[src/rtl/light_pattern_player.sv]
`default_nettype none
// ============================================================================
// Module   : light_pattern_player
// Purpose  : Avalon-MM master that plays an LED pattern table out of a
//            128x32 single-port on-chip RAM (1-cycle read latency). Each
//            entry carries a hold count in [31:18] and a pattern in [17:0];
//            a zero hold count is an end marker (finish or loop).
// Revision : 1.0 - initial release
// ============================================================================
module light_pattern_player #(
    parameter int ADDR_WIDTH = 7,
    parameter int LED_WIDTH  = 18,
    parameter int HOLD_WIDTH = 14,
    parameter int PRESCALE   = 50000
) (
    input  logic                  clk,
    input  logic                  reset,
    input  logic                  start,
    input  logic                  stop,
    input  logic                  loop_en,
    input  logic [ADDR_WIDTH-1:0] start_addr,
    output logic [ADDR_WIDTH-1:0] m_address,
    output logic                  m_chipselect,
    output logic                  m_write,
    output logic [31:0]           m_writedata,
    output logic [3:0]            m_byteenable,
    output logic                  m_clken,
    input  logic [31:0]           m_readdata,
    output logic [LED_WIDTH-1:0]  leds,
    output logic                  busy,
    output logic                  entry_done,
    output logic                  wrapped
);

    // Tick counter only needs to reach PRESCALE-1 (PRESCALE >= 2).
    localparam int                  c_TICK_W    = $clog2(PRESCALE);
    localparam logic [c_TICK_W-1:0] c_TICK_LAST = c_TICK_W'(PRESCALE - 1);
    localparam logic [ADDR_WIDTH-1:0] c_PTR_LAST = {ADDR_WIDTH{1'b1}};

    typedef enum logic [1:0] {
        ST_IDLE  = 2'd0,
        ST_FETCH = 2'd1,
        ST_LATCH = 2'd2,
        ST_HOLD  = 2'd3
    } state_t;

    state_t                 r_state;
    state_t                 w_next_state;
    logic [ADDR_WIDTH-1:0]  r_ptr;
    logic [c_TICK_W-1:0]    r_tick_cnt;
    logic [HOLD_WIDTH-1:0]  r_hold_cnt;
    logic [LED_WIDTH-1:0]   r_leds;
    logic                   r_entry_done;
    logic                   r_wrapped;

    logic [HOLD_WIDTH-1:0]  w_rd_hold;
    logic [LED_WIDTH-1:0]   w_rd_pattern;
    logic                   w_rd_is_marker;
    logic                   w_tick_last;
    logic                   w_hold_expire;

    // Field split of the word returned by the RAM during LATCH.
    assign w_rd_hold      = m_readdata[LED_WIDTH +: HOLD_WIDTH];
    assign w_rd_pattern   = m_readdata[LED_WIDTH-1:0];
    assign w_rd_is_marker = (w_rd_hold == '0);

    // The last tick of the last hold unit closes the entry.
    assign w_tick_last    = (r_tick_cnt == c_TICK_LAST);
    assign w_hold_expire  = (r_state == ST_HOLD) && w_tick_last &&
                            (r_hold_cnt == HOLD_WIDTH'(1));

    // State register.
    always_ff @(posedge clk) begin
        if (reset) begin
            r_state <= ST_IDLE;
        end else begin
            r_state <= w_next_state;
        end
    end

    // Next-state logic; stop overrides every transition (and drops a
    // coincident start because IDLE simply stays IDLE).
    always_comb begin
        w_next_state = r_state;
        unique case (r_state)
            ST_IDLE: begin
                if (start) begin
                    w_next_state = ST_FETCH;
                end
            end
            ST_FETCH: begin
                w_next_state = ST_LATCH;
            end
            ST_LATCH: begin
                if (!w_rd_is_marker) begin
                    w_next_state = ST_HOLD;
                end else if (loop_en) begin
                    w_next_state = ST_FETCH;
                end else begin
                    w_next_state = ST_IDLE;
                end
            end
            ST_HOLD: begin
                if (w_hold_expire) begin
                    w_next_state = ST_FETCH;
                end
            end
            default: begin
                w_next_state = ST_IDLE;
            end
        endcase
        if (stop) begin
            w_next_state = ST_IDLE;
        end
    end

    // Datapath: pointer, counters, LED register and status flags. Nothing
    // here moves on a stop cycle so leds and ptr are retained and
    // entry_done cannot fire on an aborted hold.
    always_ff @(posedge clk) begin
        if (reset) begin
            r_ptr        <= '0;
            r_tick_cnt   <= '0;
            r_hold_cnt   <= '0;
            r_leds       <= '0;
            r_entry_done <= 1'b0;
            r_wrapped    <= 1'b0;
        end else begin
            r_entry_done <= 1'b0;
            if (!stop) begin
                unique case (r_state)
                    ST_IDLE: begin
                        if (start) begin
                            r_ptr     <= start_addr;
                            r_wrapped <= 1'b0;
                        end
                    end
                    ST_LATCH: begin
                        if (!w_rd_is_marker) begin
                            r_leds     <= w_rd_pattern;
                            r_hold_cnt <= w_rd_hold;
                            r_tick_cnt <= '0;
                        end else if (loop_en) begin
                            r_ptr <= start_addr;
                        end
                    end
                    ST_HOLD: begin
                        if (w_tick_last) begin
                            r_tick_cnt <= '0;
                            r_hold_cnt <= r_hold_cnt - HOLD_WIDTH'(1);
                            if (r_hold_cnt == HOLD_WIDTH'(1)) begin
                                r_entry_done <= 1'b1;
                                r_ptr        <= r_ptr + ADDR_WIDTH'(1);
                                if (r_ptr == c_PTR_LAST) begin
                                    r_wrapped <= 1'b1;
                                end
                            end
                        end else begin
                            r_tick_cnt <= r_tick_cnt + c_TICK_W'(1);
                        end
                    end
                    default: begin
                        // FETCH only presents the address.
                    end
                endcase
            end
        end
    end

    // Bus side: read-only master, address always follows the pointer.
    assign m_address    = r_ptr;
    assign m_chipselect = (r_state == ST_FETCH);
    assign m_write      = 1'b0;
    assign m_writedata  = 32'h0;
    assign m_byteenable = 4'hF;
    assign m_clken      = 1'b1;

    assign leds         = r_leds;
    assign busy         = (r_state != ST_IDLE);
    assign entry_done   = r_entry_done;
    assign wrapped      = r_wrapped;

endmodule
`default_nettype wire

[config.mk]
export PLATFORM = asap7
export DESIGN_NAME = light_pattern_player
export DESIGN_NICKNAME = d
export VERILOG_FILES = /design/src/rtl/light_pattern_player.sv
export SDC_FILE = /design/constraint.sdc
export NUM_CORES = 1
export LEC_CHECK = 0
export BUFFER_PORTS_ARGS = -buffer_cell BUFx2_ASAP7_75t_R
export CORE_MARGIN = 2
export CORE_UTILIZATION = 25
export CORNER = BC
export CTS_BUF_LIST = BUFx16f_ASAP7_75t_R
export CTS_CLUSTER_DIAMETER = 30
export DETAILED_ROUTE_END_ITERATION = 7
export GPL_TIMING_DRIVEN = 0
export PLACE_DENSITY = 0.53
export SETUP_SLACK_MARGIN = 15.0
export SYNTH_ARGS = -nofsm -noshare
export SYNTH_HDL_FRONTEND = slang
export SYNTH_SLANG_ARGS = --single-unit
[constraint.sdc]
# times in ps, capacitances in fF
create_clock -name clk -period 230 [get_ports clk]
set_clock_uncertainty 15 [all_clocks]
set_input_delay 11.5 -clock clk [delete_from_list [all_inputs] [get_ports clk]]
set_output_delay 11.5 -clock clk [all_outputs]
set_load 10 [all_outputs]
==> summary.md, run 1 <==
| Metric | Value |
|---|---|
| Status | `finished clean` |
| Hold path startpoint | `m_readdata[22]` |
| Wire per inst | `2.04 µm` |
| Seq/Total Area, Yosys | `0.319` |
| Final #Nets | `730` |
| Vias per cell | `6.27` |
| Setup TNS | `0 ps` |
| Leakage | `53.9 nW` |
| Fmax achieved | `4.56 GHz` |
| DIE HEIGHT | `18.7 µm` |
| Worst-Skew Late Latency | `38 ps` |
| Synth warnings | `1` |
| Final worst setup slack | `10.6 ps` |
| Slowest cell delay on critical path | `38 ps` |
| Fin crit share | `0.954` |
| Adder-Cell Fraction of Synth Area | `0` |
| Synth Instances | `458` |
| P&R area growth vs syn | `42.0%` |
| DP Area | `63.8 µm²` |
| Tmin final | `219 ps` |
| Critical Path AT | `231 ps` |
| Cell count of the worst hold path | `4` |
| Crit path buffers/inverters | `2` |
| Final wirelength | `1620 µm` |
| Max Cap Viol | `0` |
| Maximum VDD drop | `5.75 mV` |
| Port Buffers | `71` |
| Fin. max-slew vios | `0` |
| Vias in the first global route | `4687` |
| Final Hold Vio Count | `0` |
| Placer congestion estimate | `0.551` |
| Crit path top cell by count | `BUFx6f` |
| Layout Cells excl Fill | `796` |
| Pre-CTS WS | `-9.00 ps` |
| Synth top area share | `0.319` |
| Ys flop type | `DFFHQNx1` |
| Post-synthesis xor/xnor area fraction | `0.0119` |
| Total number of vias | `4992` |
| CP cell instances | `OR4x2 -> OR5x1 -> OA21x2 -> BUFx6f -> NOR3x2 -> BUFx6f -> AO221x2` |
| Crit Path Max Fanout | `9` |
| Critical Path RT | `242 ps` |
| Detail Placement HPWL | `1190 µm` |
| Num CTS Buffers | `9` |
| H-Tree Depth | `3` |
| CTS sink count | `59` |
| Reg clk slew, reported paths | `9 ps` |
| Finished Core Util | `0.367` |
| Simple-Gate Fraction of Synth Area | `0.267` |
| Iteration-0 DRC Markers | `107` |
| Fraction of layout cells with a size suffix above 1 | `0.501` |
| Main combinational cell family by area after synthesis | `simple AND/OR/NAND/NOR gates` |
| Slew of the pin with the lowest slew margin | `74.9 ps` |
| First-pass GRT wire length | `2450 µm` |
| PD cells | `15200 nW/µm²` |
| Syn Std Cell Area | `53.9 µm²` |
| Most numerous cell in the Yosys netlist | `INVx1` |
| Synthesized flop and latch total | `59` |
| All-layer global routing usage | `0.0547` |
| Compound-gate portion of the synthesized area | `0.261` |
| Worst hold endpoint | `r_hold_cnt[4]` |
| Synth area leaders | `DFFHQNx1 (32%), BUFx2 (7.6%), AO21x1 (6.2%)` |
| Core Area | `209 µm²` |
| Pre-antenna DRT Iters | `3` |
| Crit path launch | `r_tick_cnt[0]` |
| # rows | `53` |
| Hold slack | `2.22 ps` |
| Fill count | `1040` |
| Pin count of the biggest net entering global routing | `11` |
| Final setup fails | `0` |
| Most frequent cells after synthesis | `INVx1 (63), DFFHQNx1 (59), BUFx2 (56)` |
| Die width | `18.7 µm` |
| Grt total ovfl | `0` |
| CTS tree | `done` |
| ANT nets after route | `0` |
| Root Buffer | `BUFx16f` |
| Post-layout power | `1.17 mW` |
| Synth unique cells | `39` |
| Asr flop ratio synth | `0` |
| Min-delay worst type | `primary input to flop` |
| Crit path kind | `flop to flop` |
| Reg-to-Reg End | `r_hold_cnt[12]` |
| Antenna fix cells | `0` |
| Worst relative slew slack | `0.766` |
| Reg-to-Reg Start | `r_tick_cnt[0]` |
| Syn_area_per_cell | `0.118 µm²` |
| Unrepaired setup endpoints after global routing | `true` |
| Initial Util | `0.258` |
| Endpoint type of the worst setup path | `flop` |
| Final Instance Area | `76.5 µm²` |
| IO Count | `111` |
| R2R setup slack | `11 ps` |
| Worst Setup Start Kind | `flop` |
| Top delay family on crit path | `simple AND/OR/NAND/NOR gates` |
| Die area | `349 µm²` |
| Worst reg-to-reg path cell count | `7` |
| # DRC | `0` |
| Longest Clk Path Bufs | `2` |
| Placed Cells | `671` |
| Dominant cell type by area after synthesis | `DFFHQNx1` |
| Crit-path slowest cell | `DFFHQNx1` |
==> report_power, final <==
part | leakage [nW] | switching (mW) | internal (mW)
sequential | 9.94 | 0.00487 | 0.400
clock | 3.11 | 0.189 | 0.361
combinational | 40.9 | 0.126 | 0.0855
==> layer usage <==
layer	global-route usage	up-vias	wire, µm
M1	-	2007	-
M2	0.115	2614	620
M3	0.111	302	789
M4	0.0221	69	144
M5	0.0175	0	67
M6	0	0	0
M7	0	-	0
==> how the worst max path moves through the flow <==
| stage | endpoint | cells past startpoint | slack [ps] |
|---|---|---|---|
| global route | r_hold_cnt[12] | 7 | 7 |
| CTS | r_hold_cnt[12] | 7 | 13 |
| detailed placement | r_hold_cnt[12] | 6 | -9 |
| floorplan | r_hold_cnt[12] | 7 | 5 |
| global placement | r_hold_cnt[12] | 6 | -11 |
| finish | r_hold_cnt[12] | 7 | 11 |
==> cells by family after synthesis <==
kind of cell | Yosys count
other | 2
AO/OA/AOI/OAI | 121
flip-flops | 59
buffers and inverters | 125
XOR/XNOR | 4
AND/OR/NAND/NOR | 147
==> cells in the final DEF (no fill, tap or decap), types with 2 or more instances in the layout <==
| cell type | count |
|---|---|
| BUFx16f | 9 |
| OR4x1 | 8 |
| AOI21x1 | 7 |
| NAND2x1 | 9 |
| OR2x2 | 6 |
| AO22x1 | 7 |
| AO221x2 | 3 |
| TIELOx1 | 33 |
| AND3x1 | 34 |
| BUFx2 | 191 |
| BUFx6f | 10 |
| TIEHIx1 | 5 |
| OAI21x1 | 5 |
| NAND3x1 | 7 |
| AO31x2 | 4 |
| AO32x1 | 14 |
| OR5x1 | 7 |
| OA211x2 | 25 |
| DFFHQNx1 | 54 |
| OR3x1 | 14 |
| AND4x2 | 2 |
| AND2x2 | 17 |
| AO21x1 | 38 |
| BUFx3 | 39 |
| AND5x1 | 3 |
| XNOR2x2 | 4 |
| INVx2 | 7 |
| OA31x2 | 2 |
| NOR2x1 | 24 |
| AND4x1 | 10 |
| INVx1 | 62 |
| DFFHQNx2 | 5 |
| OA21x2 | 13 |
| AO222x2 | 2 |
==> layout make-up <==
| type | instances | area, µm² | share of cell area |
|---|---|---|---|
| plain buffers | 62 | 4.99 | 0.0652 |
| clock buffers | 9 | 2.89 | 0.0377 |
| clock inverters | 6 | 0.335 | 0.00438 |
| inverters | 63 | 2.78 | 0.0364 |
| multi-input cells | 274 | 29.6 | 0.386 |
| flip-flops and latches | 59 | 17.3 | 0.226 |
| well taps | 106 | 3.09 | 0.0404 |
| tie cells | 38 | 1.66 | 0.0217 |
| repair buffers | 179 | 13.9 | 0.182 |
==> worst min-delay path, cell delays in order <==
cell    delay, ps
BUFx2          10
BUFx2          13
AO21x1         14
AO32x1         13
==> what timing repair did <==
action,in CTS,in global routing
setup buffers,33,4
hold buffers,68,1
pin swaps,4,1
gates cloned,3,1
endpoints found under the setup margin,29,40
endpoints found under the hold margin,41,4
resized for setup,11,6
==> sequential cells by signal, summed over array words and instances (netlist names) <==
| signal | flops |
|---|---|
| entry_done | 1 |
| leds | 18 |
| m_address | 7 |
| r_hold_cnt | 14 |
| r_state | 2 |
| r_tick_cnt | 16 |
| wrapped | 1 |
Note: power is estimated with default switching activity, not from simulation.
==> run 2: changes to the inputs <==
ABC_AREA = 1   (was unset)
==> summary.md, run 2 <==
| Metric | Value |
|---|---|
| Status | `finished clean` |
| R2R setup slack | `19 ps` |
| Max Cap Viol | `0` |
| CP Capture Point | `r_hold_cnt[11]` |
| Crit path buffers/inverters | `3` |
| P&R area growth vs syn | `41.4%` |
| Crit path launch | `r_state[1]` |
| Leakage | `53.3 nW` |
| Reg-to-Reg End | `r_hold_cnt[11]` |
| Die width | `19.0 µm` |
| Synth Instances | `496` |
| Most frequent cells after synthesis | `INVx1 (69), NAND2x1 (61), DFFHQNx1 (59)` |
| PD cells | `15900 nW/µm²` |
| Most frequent cells in the layout | `BUFx2 (200), INVx1 (65), NAND2x1 (57)` |
| Final worst setup slack | `18.9 ps` |
| Critical Path RT | `246 ps` |
| Crit Path Max Fanout | `10` |
| Adder-Cell Fraction of Synth Area | `0` |
| Pre-CTS WS | `-26.6 ps` |
| Post-layout power | `1.26 mW` |
| Syn_area_per_cell | `0.113 µm²` |
| Initial Util | `0.258` |
| Antenna fix cells | `0` |
| Root Buffer | `BUFx16f` |
| Iteration-0 DRC Markers | `62` |
| Detail Placement HPWL | `1130 µm` |
| Slowest cell delay on critical path | `54 ps` |
| DIE HEIGHT | `19.0 µm` |
| Fmax achieved | `4.74 GHz` |
| Final setup fails | `0` |
| # rows | `54` |
| CTS sink count | `59` |
| Post-synthesis xor/xnor area fraction | `0.0257` |
| Pin count of the biggest net entering global routing | `11` |
| Most numerous cell in the Yosys netlist | `INVx1` |
| Worst relative slew slack | `0.826` |
| Unrepaired setup endpoints after global routing | `true` |
| Worst Setup Start Kind | `flop` |
| Die area | `360 µm²` |
| Total number of vias | `4642` |
| Asr flop ratio synth | `0` |
| Slew of the pin with the lowest slew margin | `55.6 ps` |
| Reg-to-Reg Start | `r_state[1]` |
| Synth unique cells | `27` |
| Final Hold Vio Count | `0` |
| Pre-antenna DRT Iters | `3` |
| Tmin final | `211 ps` |
| Crit-path slowest cell | `DFFHQNx2` |
| Final #Nets | `769` |
| Worst-Skew Late Latency | `38 ps` |
| Placer congestion estimate | `0.519` |
| Commonest non-fill, non-tap cell in the layout | `BUFx2` |
| Final wirelength | `1490 µm` |
| ANT nets after route | `0` |
| Gr busiest metal | `M2` |
| Grt total ovfl | `0` |
| Crit path kind | `flop to flop` |
| Max reg flops | `18` |
| Syn Std Cell Area | `56.1 µm²` |
| Vias per cell | `5.54` |
| Main combinational cell family by area after synthesis | `simple AND/OR/NAND/NOR gates` |
| Simple-Gate Fraction of Synth Area | `0.295` |
| Synth warnings | `1` |
| Port Buffers | `71` |
| Synth top area share | `0.307` |
| M2 usage | `0.103` |
| Seq/Total Area, Yosys | `0.307` |
| Core Area | `217 µm²` |
| H-Tree Depth | `3` |
| Longest Clk Path Bufs | `2` |
| IO Count | `111` |
| Fin crit share | `0.918` |
| Dominant cell type by area after synthesis | `DFFHQNx1` |
| M4 usage | `0.0207` |
| First-pass GRT wire length | `2310 µm` |
| Fraction of layout cells with a size suffix above 1 | `0.484` |
| Endpoint type of the worst setup path | `flop` |
| Compound-gate portion of the synthesized area | `0.249` |
| CP cell instances | `NOR2x2 -> BUFx3 -> INVx3 -> BUFx3 -> AOI21x1 -> OAI21x1 -> NAND3x1 -> AOI21x1` |
| Synthesized flop and latch total | `59` |
| Ys flop type | `DFFHQNx1` |
| Min-delay worst type | `primary input to flop` |
| Num CTS Buffers | `9` |
| Top delay family on crit path | `buffers and inverters` |
| # DRC | `0` |
| Critical Path AT | `227 ps` |
| M3 GRT Util | `0.102` |
| Vias in the first global route | `4480` |
| Reg clk slew, reported paths | `8 ps` |
| Fin. max-slew vios | `0` |
| Number of stages on the worst setup path | `8` |
| Synth area leaders | `DFFHQNx1 (31%), NAND2x1 (9.5%), NOR2x1 (8.4%)` |
| Wire per inst | `1.78 µm` |
| Worst reg-to-reg path cell count | `8` |
| All-layer global routing usage | `0.0496` |
| Maximum VDD drop | `6.35 mV` |
| CTS tree | `done` |
| Fill count | `1089` |
-- run 2: changes by cell type in the layout (fill, tap and decap cells not counted), sizes merged, moves of 22 or more --
cell / before / now
OA211: 25 / 1
NAND2: 10 / 65
OA21: 13 / 42
AND3: 34 / 8
NOR2: 25 / 58
OAI21: 5 / 27
-- run 2: cell families (layout without fill, tap and decap cells) --
kind of cell    after synthesis  count (layout)
compound gates              130             130
flops                        59              59
buf+inv                     122             320
other cells                   2              38
simple gates                174             174
xor+xnor                      9               9
-- run 2: per-stage QoR --
stage,std cells,cell area [µm²],hold slack [ps],utilization,TNS [ps]
CTS,827,78.0,0.0235,0.359,0
global placement,711,66.3,13.7,0.305,-332
finish,838,79.3,0.912,0.365,0
detailed placement,711,66.3,13.7,0.305,-377
global route,838,79.3,0.504,0.365,0
floorplan,532,58.0,0.566,-,0
-- run 2: how the worst min path moves through the flow --
| stage | startpoint | depth (start not counted) | slack (ps) | to |
|---|---|---|---|---|
| 2_1_floorplan | m_readdata[26] | 2 | 0.6 | r_hold_cnt[8] |
| 3_3_place_gp | m_readdata[9] | 2 | 14 | leds[9] |
| 3_5_place_dp | m_readdata[5] | 2 | 14 | leds[5] |
| 4_1_cts | start_addr[0] | 5 | 0.02 | m_address[0] |
| 5_1_grt | start_addr[3] | 5 | 0.5 | m_address[3] |
| 6_report | m_readdata[28] | 6 | 0.9 | r_hold_cnt[10] |
-- run 2: worst register-to-register path, stage delays in order, from the launching register on --
cell	delay [ps]
DFFHQNx2	54
NOR2x2	18
BUFx3	25
INVx3	19
BUFx3	25
AOI21x1	17
OAI21x1	11
NAND3x1	13
AOI21x1	8
-- run 2: per-layer routing --
metal,wire [µm],vias up
M7,0,-
M6,0,0
M5,69,0
M4,105,67
M3,738,213
M2,579,2398
M1,-,1964
-- run 2: cell type report --
class | instances | area, µm² | share of cell area
plain buffers | 51 | 3.82 | 0.0482
flip-flops and latches | 59 | 17.3 | 0.218
inverters | 71 | 3.25 | 0.0410
tie cells | 38 | 1.66 | 0.0210
multi-input cells | 313 | 32.7 | 0.413
well taps | 108 | 3.15 | 0.0397
clock buffers | 10 | 3.21 | 0.0405
clock inverters | 6 | 0.350 | 0.00441
repair buffers | 182 | 13.9 | 0.175
-- run 2: power by group --
| part | total (mW) | internal (mW) | switching, mW |
|---|---|---|---|
| combinational | 0.247 | 0.0958 | 0.151 |
| clock | 0.603 | 0.402 | 0.202 |
| sequential | 0.407 | 0.401 | 0.00583 |
-- run 2: repair_timing --
action,4_1_cts,5_1_grt
hold buffers,83,0
endpoints found under the setup margin,45,40
hold endpoints to repair,43,0
gates resized for setup,12,9
pin swaps,7,6
setup buffers,17,11
==> run 3: changes to the inputs <==
--- a/config.mk
+++ b/config.mk
@@ -7,3 +7,2 @@
 export LEC_CHECK = 0
-export ABC_AREA = 1
 export BUFFER_PORTS_ARGS = -buffer_cell BUFx2_ASAP7_75t_R
==> constraint.sdc (replaced) <==
# times in ps, capacitances in fF
create_clock -name clk -period 230 [get_ports clk]
set_clock_uncertainty 15 [all_clocks]
set_input_delay 23 -clock clk [delete_from_list [all_inputs] [get_ports clk]]
set_output_delay 23 -clock clk [all_outputs]
set_load 10 [all_outputs]
==> summary.md, run 3 (synthesis gave the netlist of run 1 again) <==
| Metric | Value |
|---|---|
| Part of the power in registers | `0.353` |
| Vias per cell | `6.45` |
| Max reg flops | `18` |
| Hold slack | `1.99 ps` |
| Crit path kind | `flop to flop` |
| Total number of vias | `4858` |
| Crit Path Max Fanout | `9` |
| Cell count of the worst hold path | `3` |
| CTS sink count | `59` |
| Final worst setup slack | `9.41 ps` |
| Num CTS Buffers | `9` |
| Initial Util | `0.258` |
| Core Area | `209 µm²` |
| Antenna fix cells | `0` |
| Fin crit share | `0.959` |
| P_sw | `0.314 mW` |
| Post-layout power | `1.15 mW` |
| Endpoint type of the worst setup path | `flop` |
| Grt total ovfl | `0` |
| Finished Core Util | `0.352` |
| DIE HEIGHT | `18.7 µm` |
| Leakage | `52.1 nW` |
| Placer congestion estimate | `0.551` |
| Commonest non-fill, non-tap cell in the layout | `BUFx2` |
| All-layer global routing usage | `0.0543` |
| Final Instance Area | `73.4 µm²` |
| Final setup fails | `0` |
| Final #Nets | `687` |
| Slew of the pin with the lowest slew margin | `75.5 ps` |
| Longest Clk Path Bufs | `2` |
| Worst relative slew slack | `0.764` |
| Tmin final | `221 ps` |
| Max Cap Viol | `0` |
| H-Tree Depth | `3` |
| Critical Path AT | `233 ps` |
| M3 WL | `770 µm` |
| Wire per inst | `2.13 µm` |
| # DRC | `0` |
| Detail Placement HPWL | `1190 µm` |
| Multi-input gate area | `29.6 µm²` |
| Fill count | `1024` |
| IO Count | `111` |
| Clock power frac | `0.477` |
| Pin count of the biggest net entering global routing | `11` |
| Min-delay worst type | `primary input to flop` |
| Final wirelength | `1600 µm` |
| Pre-antenna DRT Iters | `4` |
| Sw frac | `0.273` |
| Maximum VDD drop | `5.74 mV` |
| Worst-Skew Late Latency | `38 ps` |
| Final Hold Vio Count | `0` |
| Fmax achieved | `4.53 GHz` |
| Status | `finished clean` |
| Iteration-0 DRC Markers | `125` |
| Fin. max-slew vios | `0` |
| # rows | `53` |
| Root Buffer | `BUFx16f` |
| P&R area growth vs syn | `36.1%` |
| Placed Cells | `671` |
| CTS tree | `done` |
| Worst reg-to-reg path cell count | `7` |
| Wl on M2 | `620 µm` |
| Die area | `349 µm²` |
| Most frequent cells in the layout | `BUFx2 (148), INVx1 (62), DFFHQNx1 (54)` |
| Sequential cell area | `17.3 µm²` |
| Setup TNS | `0 ps` |
| Layout Cells excl Fill | `753` |
| Reg clk slew, reported paths | `9 ps` |
| Worst Setup Start Kind | `flop` |
| Length of routed M4 wiring | `136 µm` |
| ANT nets after route | `0` |
| PD cells | `15700 nW/µm²` |
| Fraction of layout cells with a size suffix above 1 | `0.468` |
| Pre-CTS WS | `-9.00 ps` |
| Critical Path RT | `242 ps` |
| First-pass GRT wire length | `2400 µm` |
| Comb pwr share | `0.170` |
| Die width | `18.7 µm` |
| DP Area | `63.8 µm²` |
| Internal Pwr Total | `0.835 mW` |
| Vias in the first global route | `4490` |
| Unrepaired setup endpoints after global routing | `true` |
| Port Buffers | `71` |
-- run 3: path summary, 6_finish.rpt --
| kind | to | slack [ps] | start |
|---|---|---|---|
| setup / recovery | r_hold_cnt[12] | 9 | r_tick_cnt[0] |
| hold / removal | r_hold_cnt[1] | 2 | m_readdata[19] |
| setup reg to reg | r_hold_cnt[12] | 9 | r_tick_cnt[0] |
| hold reg to reg | m_address[5] | 25 | m_address[5] |
-- run 3: worst max-delay path: stages, from the launching register on --
cell and delay [ps]:
DFFHQNx1 38, OR4x2 35, OR5x1 32, OA21x2 20, BUFx6f 16, NOR3x2 13, BUFx6f 16, AO221x2 20
-- run 3: per-layer routing --
layer,vias up,share of wire,GRT usage
M5,0,0.048,0.0191
M6,0,0,0
M4,74,0.085,0.0207
M1,1921,-,-
M2,2556,0.39,0.116
M3,307,0.48,0.109
M7,-,0,0
-- run 3: layout make-up --
type | count | share of cell area
multi-input cells | 274 | 0.403
flip-flops and latches | 59 | 0.235
repair buffers | 136 | 0.147
plain buffers | 62 | 0.0680
well taps | 106 | 0.0421
clock buffers | 9 | 0.0393
inverters | 63 | 0.0380
tie cells | 38 | 0.0227
clock inverters | 6 | 0.00457
-- run 3: power by group through the flow --
stage	logic [mW]	clock network, mW	registers (mW)
2_1_floorplan	0.145	0	0.413
3_3_place_gp	0.178	0	0.414
3_5_place_dp	0.178	0	0.414
4_1_cts	0.193	0.556	0.405
5_1_grt	0.202	0.568	0.405
6_report	0.195	0.548	0.405
-- run 3: timing repair --
action	in CTS	in global routing
hold buffers	26	0
setup buffers	33	4
pin swaps	4	1
resized for setup	11	6
endpoints found under the hold margin	26	0
cloned	3	1
endpoints found under the setup margin	30	40
